$ cat config.mk
export PLATFORM = asap7
export DESIGN_NAME = muldiv_unit
export DESIGN_NICKNAME = d
export VERILOG_FILES = /design/src/rtl/muldiv_unit_pkg.sv /design/src/rtl/muldiv_div_step.sv /design/src/rtl/muldiv_unit.sv
export SDC_FILE = /design/constraint.sdc
export NUM_CORES = 1
export LEC_CHECK = 0
export BUFFER_PORTS_ARGS = -buffer_cell BUFx2_ASAP7_75t_R
export CAP_MARGIN = 20
export CORE_ASPECT_RATIO = 0.8
export CORE_MARGIN = 1
export CORE_UTILIZATION = 48
export CORNER = BC
export CTS_CLUSTER_DIAMETER = 5
export DETAILED_ROUTE_END_ITERATION = 8
export GPL_ROUTABILITY_DRIVEN = 0
export PLACE_DENSITY = 0.77
export SYNTH_ARGS = -nofsm -noshare
export SYNTH_HDL_FRONTEND = slang
export SYNTH_SLANG_ARGS = --single-unit
$ cat constraint.sdc
# times in ps, capacitances in fF
create_clock -name clk -period 414 [get_ports clk]
set_input_delay 82.8 -clock clk [delete_from_list [all_inputs] [get_ports clk]]
set_output_delay 82.8 -clock clk [all_outputs]
set_load 1 [all_outputs]
$ cat src/rtl/muldiv_unit_pkg.sv
// Shared operation encodings and operand helpers for the multiply/divide unit.
// Codes 6 and 7 are undefined and a start carrying them is ignored.
package muldiv_unit_pkg;

    localparam int MD_XLEN = 32;

    localparam logic [2:0] MD_MULT  = 3'd0;
    localparam logic [2:0] MD_MULTU = 3'd1;
    localparam logic [2:0] MD_DIV   = 3'd2;
    localparam logic [2:0] MD_DIVU  = 3'd3;
    localparam logic [2:0] MD_MTHI  = 3'd4;
    localparam logic [2:0] MD_MTLO  = 3'd5;

    // A negative two's-complement operand is replaced by its magnitude.
    // Its sign is kept in a separate flag.
    function automatic logic [MD_XLEN-1:0] md_mag(input logic [MD_XLEN-1:0] v,
                                                  input logic                is_signed);
        return (is_signed && v[MD_XLEN-1]) ? -v : v;
    endfunction

endpackage

$ cat src/rtl/muldiv_div_step.sv
// One combinational restoring-division step: it shifts in one dividend bit and
// produces one quotient bit.
module muldiv_div_step #(
    parameter int XLEN = 32
) (
    input  logic [XLEN:0]   rem_in,
    input  logic            dividend_bit,
    input  logic [XLEN-1:0] divisor,
    output logic [XLEN:0]   rem_out,
    output logic            quo_bit
);

    logic [XLEN+1:0] shifted;

    always_comb begin
        shifted = {rem_in, dividend_bit};
        quo_bit = (shifted >= {2'b00, divisor});
        rem_out = quo_bit ? (shifted[XLEN:0] - {1'b0, divisor}) : shifted[XLEN:0];
    end

endmodule

$ cat src/rtl/muldiv_unit.sv
// Iterative multiply/divide unit that holds the HI/LO registers.
// Define MULDIV_DIV_EN to build in the restoring divider. When it is not defined, DIV/DIVU return zero in two cycles.
//
// state | meaning
// IDLE  | waiting for start; MTHI/MTLO write hi/lo here
// MUL   | shift-add, one multiplier bit per cycle
// DIV   | restoring divide, one quotient bit per cycle
// FIX   | sign correction, hi/lo write, done
module muldiv_unit
    import muldiv_unit_pkg::*;
#(
    parameter int XLEN = 32
) (
    input  logic            clk,
    input  logic            rst_n,
    input  logic            start,
    input  logic [2:0]      op,
    input  logic [XLEN-1:0] a,
    input  logic [XLEN-1:0] b,
    input  logic            flush,
    output logic            busy,
    output logic            done,
    output logic [XLEN-1:0] hi,
    output logic [XLEN-1:0] lo
);

    localparam logic [1:0] IDLE = 2'd0;
    localparam logic [1:0] MUL  = 2'd1;
    localparam logic [1:0] DIV  = 2'd2;
    localparam logic [1:0] FIX  = 2'd3;
    localparam logic [5:0] LAST_ITER = 6'(XLEN - 1);

    logic [1:0]        state_q, state_d;
    logic [5:0]        cnt_q, cnt_d;
    logic [2*XLEN-1:0] acc_q, acc_d;
    logic [XLEN-1:0]   opb_q, opb_d;
    logic              neg_a_q, neg_a_d;
    logic              neg_b_q, neg_b_d;
    logic              is_div_q, is_div_d;
    logic [XLEN-1:0]   hi_q, hi_d;
    logic [XLEN-1:0]   lo_q, lo_d;
    logic              done_q, done_d;
    logic              sgn_op;
    logic [XLEN:0]     mul_sum;
    logic [2*XLEN-1:0] prod_fix;

`ifdef MULDIV_DIV_EN
    logic [XLEN:0] rem_q, rem_d;
    logic [XLEN:0] step_rem;
    logic          step_bit;

    muldiv_div_step #(.XLEN(XLEN)) u_div_step (
        .rem_in       (rem_q),
        .dividend_bit (acc_q[XLEN-1]),
        .divisor      (opb_q),
        .rem_out      (step_rem),
        .quo_bit      (step_bit)
    );
`endif

    assign sgn_op   = (op == MD_MULT) || (op == MD_DIV);
    assign mul_sum  = {1'b0, acc_q[2*XLEN-1:XLEN]} + (acc_q[0] ? {1'b0, opb_q} : '0);
    assign prod_fix = (neg_a_q ^ neg_b_q) ? -acc_q : acc_q;

    always_comb begin
        state_d  = state_q;
        cnt_d    = cnt_q;
        acc_d    = acc_q;
        opb_d    = opb_q;
        neg_a_d  = neg_a_q;
        neg_b_d  = neg_b_q;
        is_div_d = is_div_q;
        hi_d     = hi_q;
        lo_d     = lo_q;
        done_d   = 1'b0;
`ifdef MULDIV_DIV_EN
        rem_d    = rem_q;
`endif
        case (state_q)
            IDLE: if (start) begin
                case (op)
                    MD_MULT, MD_MULTU, MD_DIV, MD_DIVU: begin
                        acc_d    = {{XLEN{1'b0}}, md_mag(a, sgn_op)};
                        opb_d    = md_mag(b, sgn_op);
                        neg_a_d  = sgn_op & a[XLEN-1];
                        neg_b_d  = sgn_op & b[XLEN-1];
                        is_div_d = (op == MD_DIV) || (op == MD_DIVU);
                        cnt_d    = '0;
                        if (is_div_d) begin
`ifdef MULDIV_DIV_EN
                            state_d = DIV;
                            rem_d   = '0;
`else
                            state_d = FIX;
`endif
                        end else begin
                            state_d = MUL;
                        end
                    end
                    MD_MTHI: hi_d = a;
                    MD_MTLO: lo_d = a;
                    default: ;
                endcase
            end
            MUL: begin
                acc_d = {mul_sum, acc_q[XLEN-1:1]};
                cnt_d = cnt_q + 6'd1;
                if (cnt_q == LAST_ITER) begin
                    state_d = FIX;
                    cnt_d   = '0;
                end
            end
            DIV: begin
`ifdef MULDIV_DIV_EN
                rem_d             = step_rem;
                acc_d[XLEN-1:0]   = {acc_q[XLEN-2:0], step_bit};
                cnt_d             = cnt_q + 6'd1;
                if (cnt_q == LAST_ITER) begin
                    state_d = FIX;
                    cnt_d   = '0;
                end
`else
                state_d = IDLE;
`endif
            end
            default: begin
                state_d = IDLE;
                done_d  = 1'b1;
                if (is_div_q) begin
`ifdef MULDIV_DIV_EN
                    // The raw divide-by-zero result already leaves the dividend in the remainder.
                    // Only the quotient has to be forced to all ones.
                    lo_d = (opb_q == '0) ? '1 :
                           ((neg_a_q ^ neg_b_q) ? -acc_q[XLEN-1:0] : acc_q[XLEN-1:0]);
                    hi_d = neg_a_q ? -rem_q[XLEN-1:0] : rem_q[XLEN-1:0];
`else
                    lo_d = '0;
                    hi_d = '0;
`endif
                end else begin
                    hi_d = prod_fix[2*XLEN-1:XLEN];
                    lo_d = prod_fix[XLEN-1:0];
                end
            end
        endcase
        if (flush) begin
            state_d = IDLE;
            cnt_d   = '0;
            hi_d    = hi_q;
            lo_d    = lo_q;
            done_d  = 1'b0;
        end
    end

    always_ff @(posedge clk or negedge rst_n) begin
        if (!rst_n) begin
            state_q  <= IDLE;
            cnt_q    <= '0;
            acc_q    <= '0;
            opb_q    <= '0;
            neg_a_q  <= 1'b0;
            neg_b_q  <= 1'b0;
            is_div_q <= 1'b0;
            hi_q     <= '0;
            lo_q     <= '0;
            done_q   <= 1'b0;
`ifdef MULDIV_DIV_EN
            rem_q    <= '0;
`endif
        end else begin
            state_q  <= state_d;
            cnt_q    <= cnt_d;
            acc_q    <= acc_d;
            opb_q    <= opb_d;
            neg_a_q  <= neg_a_d;
            neg_b_q  <= neg_b_d;
            is_div_q <= is_div_d;
            hi_q     <= hi_d;
            lo_q     <= lo_d;
            done_q   <= done_d;
`ifdef MULDIV_DIV_EN
            rem_q    <= rem_d;
`endif
        end
    end

    assign busy = (state_q != IDLE);
    assign done = done_q;
    assign hi   = hi_q;
    assign lo   = lo_q;

endmodule
==> impl_metrics.csv, run 1 <==
group,metric,value,unit
status,status,"completed",
die,die_h,20.48,um
setup_path,cp.arrival,395,ps
logic_synthesis,synthFlopType,"DFFASRHQNx1",
setup_path,critPathLaunch,"opb_q[0]",
setup_path,r2r_setup_slack,68,ps
setup_path,regToRegStartpoint,"opb_q[0]",
setup_path,crit_chain,"NOR3x1 > FAx1 > NOR3x1 > AO221x1 > AO21x1 > AO21x1 > AO21x1 > AO21x1 > XNOR2x2 > OAI22x1",
setup_path,crit_family,"compound AO/OA/AOI/OAI gates",
power_and_ir_drop,p_int,2501,uW
detailed_routing,drcViolationCount,0,
logic_synthesis,synth_top_cell_area_share,0.3182,
die,die_w,25.10,um
setup_path,crit_top_cell,"AO21x1",
setup_path,path_max_fanout,6,
power_and_ir_drop,p_sw,1634,uW
setup_path,slowest_delay,60,ps
logic_synthesis,netlist_instances,1507,
power_and_ir_drop,max-vdd-ir-drop,6.283,mV
logic_synthesis,synth_area,204.9,um2
setup_path,cp-end-kind,"flip-flop",
die,start_util,0.4840,
setup_path,r2r-end,"acc_q[51]",
power_and_ir_drop,comb_power_share,0.536,
sta,max_freq,2.886,GHz
logic_synthesis,synthTopCellsByCount,"DFFASRHQNx1, OA21x2, INVx1, BUFx2, AO21x1",
sta,hold_viol_final,0,
finish,area_growth_syn_to_layout,10.98,%
global_routing,grt_remaining_overflow,0,
sta,drv_slew,0,
sta,fin_crit_sh,0.8369,
setup_path,crit_path_end,"acc_q[51]",
die,die_area,514.0,um2
clock_tree,htree_levels,4,
sta,worst_pin_slew,159.1,ps
sta,fin_crit,346.5,ps
clock_tree,clkSinkCount,172,
logic_synthesis,synth_area_leaders,"DFFASRHQNx1, XNOR2x2, OA21x2, XOR2x2, AO21x1",
clock_tree,hold_buffers,0,
setup_path,crit_type,"flip-flop to flip-flop",
logic_synthesis,async_flop_share,1.000,
detailed_routing,dr.pass1.iters,4,
logic_synthesis,yosysSeqAreaShare,0.3182,
placed_design,hpwlAfterDp,3922,um
setup_path,worst-path-buf-inv,0,
global_routing,grt_pass1_vias,13757,
logic_synthesis,synth_most_common_cell,"DFFASRHQNx1",
detailed_routing,m3_wirelength,2303,um
finish,nets,1805,
power_and_ir_drop,leakage,0.1286,uW
clock_tree,cts_tree,"done",
detailed_routing,drt_iter0_markers,695,
logic_synthesis,synth_cell_types,46,
logic_synthesis,avgSynthCellArea,0.1360,um2
clock_tree,clk_transition_reported_paths,12,ps
sta,rsz0062_at_grt,"no",
worst_hold_path,holdCritPathClass,"input port to flip-flop",
detailed_routing,wl_m2,1844,um
global_routing,grt_max_degree,69,
die,num_io_pins,137,
sta,finalSetupViolCount,0,
sta,finClkSkew,11.37,ps
logic_synthesis,ys_warn_count,1,
finish,final_core_util,0.5371,
logic_synthesis,synth_area_leader_cell,"DFFASRHQNx1",
setup_path,slowest_stage,"DFFASRHQNx1",
power_and_ir_drop,clock_power_share,0.173,
finish,num_antenna_cells,0,
detailed_routing,wl_m4,874,um
clock_tree,clk_latency,68,ps
clock_tree,cts-resized-gates,0,
setup_path,worst-path-stages,10,
power_and_ir_drop,power_density,18190,mW/mm2
job,maxCapViolations,0,
sta,maxSlewHeadroom,0.5028,
clock_tree,cts_max_path_buffers,2,
detailed_routing,via_per_inst,8.574,
setup_path,required,462,ps
global_routing,grt_pass1_wl,7759,um
clock_tree,cts_root_buf,"BUFx8",
die,rows,68,
power_and_ir_drop,sw_frac_of_total,0.3951,
detailed_routing,num_vias,16136,
global_routing,track_usage,0.1200,
setup_path,crit_path_start_kind,"flip-flop",
detailed_routing,wl,5161,um
clock_tree,numCtsBuffers,17,
setup_path,worstRegToRegCells,10,
logic_synthesis,synth-seq-cells,172,
sta,tns,0,ps
clock_tree,cts_setup_buffers,0,
detailed_routing,wl_per_cell,2.742,um
power_and_ir_drop,seq_power_share,0.291,
finish,drive_above_1_share,0.3832,
die,core-area,423.3,um2
placed_design,place.port_buffers,136,
detailed_routing,antenna_left,0,
-- metal layers --
metal / global-route usage / vias up / share of wire
M6: 0 / 0 / 0
M4: 0.04525 / 146 / 0.17
M1: - / 5651 / -
M7: 0 / - / 0
M2: 0.2989 / 8852 / 0.36
M3: 0.2192 / 1487 / 0.45
M5: 0.02677 / 0 / 0.027
-- through the flow --
step	area (um2)	setup WS (ps)	hold WS (ps)	std cells	total power, uW
floorplan	212.4	4.759	38.04	1678	3074
global placement	219.3	60.35	39.27	1848	3375
detailed placement	219.7	56.80	39.58	1850	3400
CTS	227.4	65.93	30.20	1882	4109
global route	227.4	58.85	28.92	1882	4250
finish	227.4	67.52	32.56	1882	4135
-- final cells by class --
type / count / area (um2)
Fill cell: 2117 / 196.0
Multi-Input combinational cell: 1096 / 125.5
Sequential cell: 172 / 65.20
Timing Repair Buffer: 155 / 12.32
Tie cell: 172 / 7.523
Clock buffer: 17 / 5.307
Inverter: 119 / 5.205
Tap cell: 136 / 3.966
Clock inverter: 15 / 2.377
-- power groups by stage --
stage                     Clock (uW)  Combinational, uW  Sequential [uW]
after floorplan                    0               2080              997
after global placement             0               2180             1200
after detailed placement           0               2190             1210
after CTS                        716               2200             1190
after global routing             740               2290             1220
final                            716               2220             1200
-- worst reg2reg max path, delay by kind of cell, from the launching register on --
family | cells | stage delay, ps
compound gates | 6 | 149
flops | 1 | 60
simple gates | 2 | 52
fa+ha+maj | 1 | 44
xor+xnor | 1 | 22
-- worst min-delay path by stage --
stage	to	cells after the start	slack (ps)	startpoint
2_1_floorplan	lo[0]	1	38	lo[0]
3_3_place_gp	lo[17]	1	39	lo[17]
3_5_place_dp	lo[17]	1	40	lo[17]
4_1_cts	cnt_q[3]	2	30	flush
5_1_grt	cnt_q[3]	2	29	flush
6_report	cnt_q[3]	2	33	flush
-- registers in the layout, summed over array words and instances (netlist names) --
register,count
cnt_q,6
state_q,2
lo,32
acc_q,64
opb_q,32
hi,32
neg_a_q,1
neg_b_q,1
done,1
is_div_q,1
-- cells by family after synthesis --
family | Yosys count | share of synthesized area
buffers and inverters | 238 | 0.06939
DFF | 172 | 0.3182
xor gates and xnor gates | 159 | 0.1248
AOI/OAI and AO/OA | 501 | 0.2876
other | 1 | 0.0002135
and+or+nand+nor | 424 | 0.1916
adders and majority gates | 12 | 0.008042
-- cells in the final DEF (no fill, tap or decap), types with 10 or more instances in the layout --
cell type and n:
AND2x2 73, AND3x1 60, AND4x1 47, AO21x1 103
AO221x1 61, AO32x1 27, AOI211x1 19, AOI21x1 37
BUFx16f 16, BUFx2 135, BUFx3 14, DFFASRHQNx1 172
INVx1 119, MAJx2 11, NAND2x1 62, NOR2x1 56
OA211x2 29, OA21x2 138, OA222x2 10, OAI21x1 38
OAI22x1 21, OR2x2 38, OR3x1 47, OR4x1 11
TIEHIx1 172, XNOR2x2 94, XOR2x2 60
Note: power is estimated with default switching activity, not from simulation.
==> inputs of run 2 (changes only) <==
Settings changed: ABC_AREA set to 1, PLACE_DENSITY 0.77 to 0.74.
Clock period 414 ps to 340 ps, I/O delays scaled along.
==> impl_metrics.csv, run 2 <==
group,metric,value,unit
clock_tree,cts_root_buf,"BUFx8",
sta,tns,0,ps
sta,fin_crit_sh,0.9716,
setup_path,crit_family,"buffers and inverters",
sta,rsz0062_at_grt,"no",
logic_synthesis,synth_compound_area_frac,0.2931,
die,start_util,0.4861,
clock_tree,cts_max_path_buffers,2,
clock_tree,clkSinkCount,172,
power_and_ir_drop,power_density,15870,mW/mm2
power_and_ir_drop,p_sw,1875,uW
detailed_routing,dr.pass1.iters,4,
global_routing,grt_pass1_vias,16848,
clock_tree,numCtsBuffers,17,
logic_synthesis,synth_most_common_cell,"INVx1",
logic_synthesis,yosys.area_share.simple,0.2991,
logic_synthesis,synth-seq-cells,172,
detailed_routing,wl_m2,2317,um
worst_hold_path,holdCritPathClass,"input port to async pin",
logic_synthesis,netlist_instances,2018,
detailed_routing,drcViolationCount,0,
die,rows,73,
setup_path,slowest_stage,"DFFASRHQNx1",
logic_synthesis,synth_area_leaders,"DFFASRHQNx1, NOR2x1, OAI21x1, NAND2x1, AOI21x1",
die,core-area,489.6,um2
finish,multiInputGateArea,152.4,um2
power_and_ir_drop,p_int,2334,uW
job,maxCapViolations,0,
finish,largest_register_ffs,64,
setup_path,worst-path-buf-inv,3,
setup_path,worstRegToRegCells,12,
setup_path,crit_chain,"AND2x2 > INVx3 > BUFx6f > BUFx2",
logic_synthesis,synth_area,238.0,um2
logic_synthesis,synthTopCellsByCount,"INVx1, NOR2x1, NAND2x1, DFFASRHQNx1, OAI21x1",
finish,max_flop_register,"acc_q",
status,status,"completed",
setup_path,required,272,ps
die,num_io_pins,137,
detailed_routing,m3_wirelength,2728,um
finish,nets,2371,
detailed_routing,via_per_inst,7.808,
logic_synthesis,synth_fa_ha_area_frac,0.003615,
finish,fillCellCount,2529,
power_and_ir_drop,max-vdd-ir-drop,5.518,mV
setup_path,slowest_delay,59,ps
sta,hold_viol_final,0,
clock_tree,clk_transition_reported_paths,12,ps
sta,finClkSkew,6.043,ps
finish,drive_above_1_share,0.2258,
clock_tree,cts_tree,"done",
logic_synthesis,ys_warn_count,1,
setup_path,worst-path-stages,4,
logic_synthesis,synthXorXnorAreaFrac,0.04399,
sta,worst_pin_slew,144.2,ps
power_and_ir_drop,comb_power_share,0.503,
power_and_ir_drop,sw_frac_of_total,0.4454,
clock_tree,clk_latency,63,ps
finish,num_antenna_cells,0,
detailed_routing,wl_m4,1023,um
power_and_ir_drop,clock_power_share,0.211,
detailed_routing,wl,6163,um
placed_design,place.port_buffers,136,
logic_synthesis,synth_comb_area_leader,"simple AND/OR/NAND/NOR gates",
detailed_routing,num_vias,19193,
sta,drv_slew,0,
logic_synthesis,async_flop_share,1.000,
detailed_routing,drt_iter0_markers,411,
finish,area_growth_syn_to_layout,11.46,%
setup_path,cp.arrival,262,ps
logic_synthesis,synth_cell_types,42,
die,die_h,21.92,um
finish,seq_area,65.20,um2
die,die_w,26.90,um
sta,finalSetupViolCount,0,
power_and_ir_drop,leakage,0.1492,uW
detailed_routing,wl_per_cell,2.507,um
sta,max_freq,3.027,GHz
setup_path,crit_type,"flip-flop to output pin",
global_routing,grt_max_degree,80,
die,die_area,589.4,um2
power_and_ir_drop,seq_power_share,0.286,
finish,layout_common_cells,"INVx1, NOR2x1, NAND2x1, DFFASRHQNx1, TIEHIx1",
logic_synthesis,synth_top_cell_area_share,0.2740,
setup_path,crit_path_start_kind,"flip-flop",
setup_path,path_max_fanout,33,
clock_tree,htree_levels,4,
logic_synthesis,yosysSeqAreaShare,0.2740,
global_routing,grt_remaining_overflow,0,
sta,maxSlewHeadroom,0.5495,
sta,fin_crit,330.4,ps
global_routing,grt_pass1_wl,9379,um
detailed_routing,antenna_left,0,
power_and_ir_drop,power,4210,uW
setup_path,cp-end-kind,"output pin",
logic_synthesis,synthFlopType,"DFFASRHQNx1",
placed_design,hpwlAfterDp,4974,um
finish,mostFrequentLayoutCell,"INVx1",
logic_synthesis,synth_area_leader_cell,"DFFASRHQNx1",
logic_synthesis,avgSynthCellArea,0.1179,um2
global_routing,track_usage,0.1257,
[run 2: cells by family (layout without fill, tap and decap cells)]
| family | Yosys count | in the layout |
|---|---|---|
| AOI/OAI and AO/OA | 637 | 637 |
| other | 1 | 172 |
| and+or+nand+nor | 738 | 738 |
| DFF | 172 | 172 |
| buffers and inverters | 399 | 522 |
| adders and majority gates | 6 | 6 |
| xor gates and xnor gates | 65 | 65 |
[run 2: layer usage]
layer / track usage / vias to the layer above / share of wire
M5: 0.01696 / 2 / 0.015
M4: 0.04640 / 93 / 0.17
M7: 0 / - / 0
M3: 0.2293 / 1620 / 0.44
M6: 0 / 0 / 0.00032
M1: - / 6992 / -
M2: 0.3249 / 10486 / 0.38
[run 2: repair_timing]
| item | 4_1_cts | 5_1_grt |
|---|---|---|
| endpoints found under the hold margin | 0 | 0 |
| gates resized for setup | 0 | 1 |
| setup buffers | 0 | 0 |
| endpoints found under the setup margin | 0 | 1 |
| hold buffers | 0 | 0 |
[run 2: path summary, 6_finish.rpt]
path / from / end / slack (ps)
hold reg to reg: cnt_q[4] / cnt_q[4] / 40
setup reg to reg: acc_q[0] / acc_q[53] / 40
setup / recovery: state_q[0] / busy / 10
max in group asynchronous: rst_n / lo[6] / 230
hold / removal: rst_n / acc_q[59] / 10
min in group clk: flush / state_q[0] / 15
[run 2: area by class of cell]
class	instances	area share
tie cells	172	0.02836
clock inverters	14	0.01017
inverters	318	0.05288
clock buffers	18	0.02089
repair buffers	172	0.05128
multi-input cells	1446	0.5746
well taps	146	0.01605
flip-flops and latches	172	0.2458
[run 2: power groups by stage]
stage          combinational, uW  clock [uW]  sequential [uW]
2_1_floorplan               1780           0             1140
3_3_place_gp                2080           0             1210
3_5_place_dp                2090           0             1210
4_1_cts                     2100         890             1200
5_1_grt                     2200         920             1210
6_report                    2120         890             1200
[run 2: per-stage QoR]
step                      hold WS, ps  cells  utilization  instance area (um2)  worst slack, ps
after floorplan                 37.39   2189            -                245.5            86.18
after global placement          38.30   2426       0.5249                257.0            52.83
after detailed placement        39.28   2426       0.5249                257.0            49.06
after CTS                       10.65   2458       0.5418                265.2            18.70
after global routing            9.467   2458       0.5418                265.3            5.366
final                           10.32   2458       0.5418                265.3            9.647
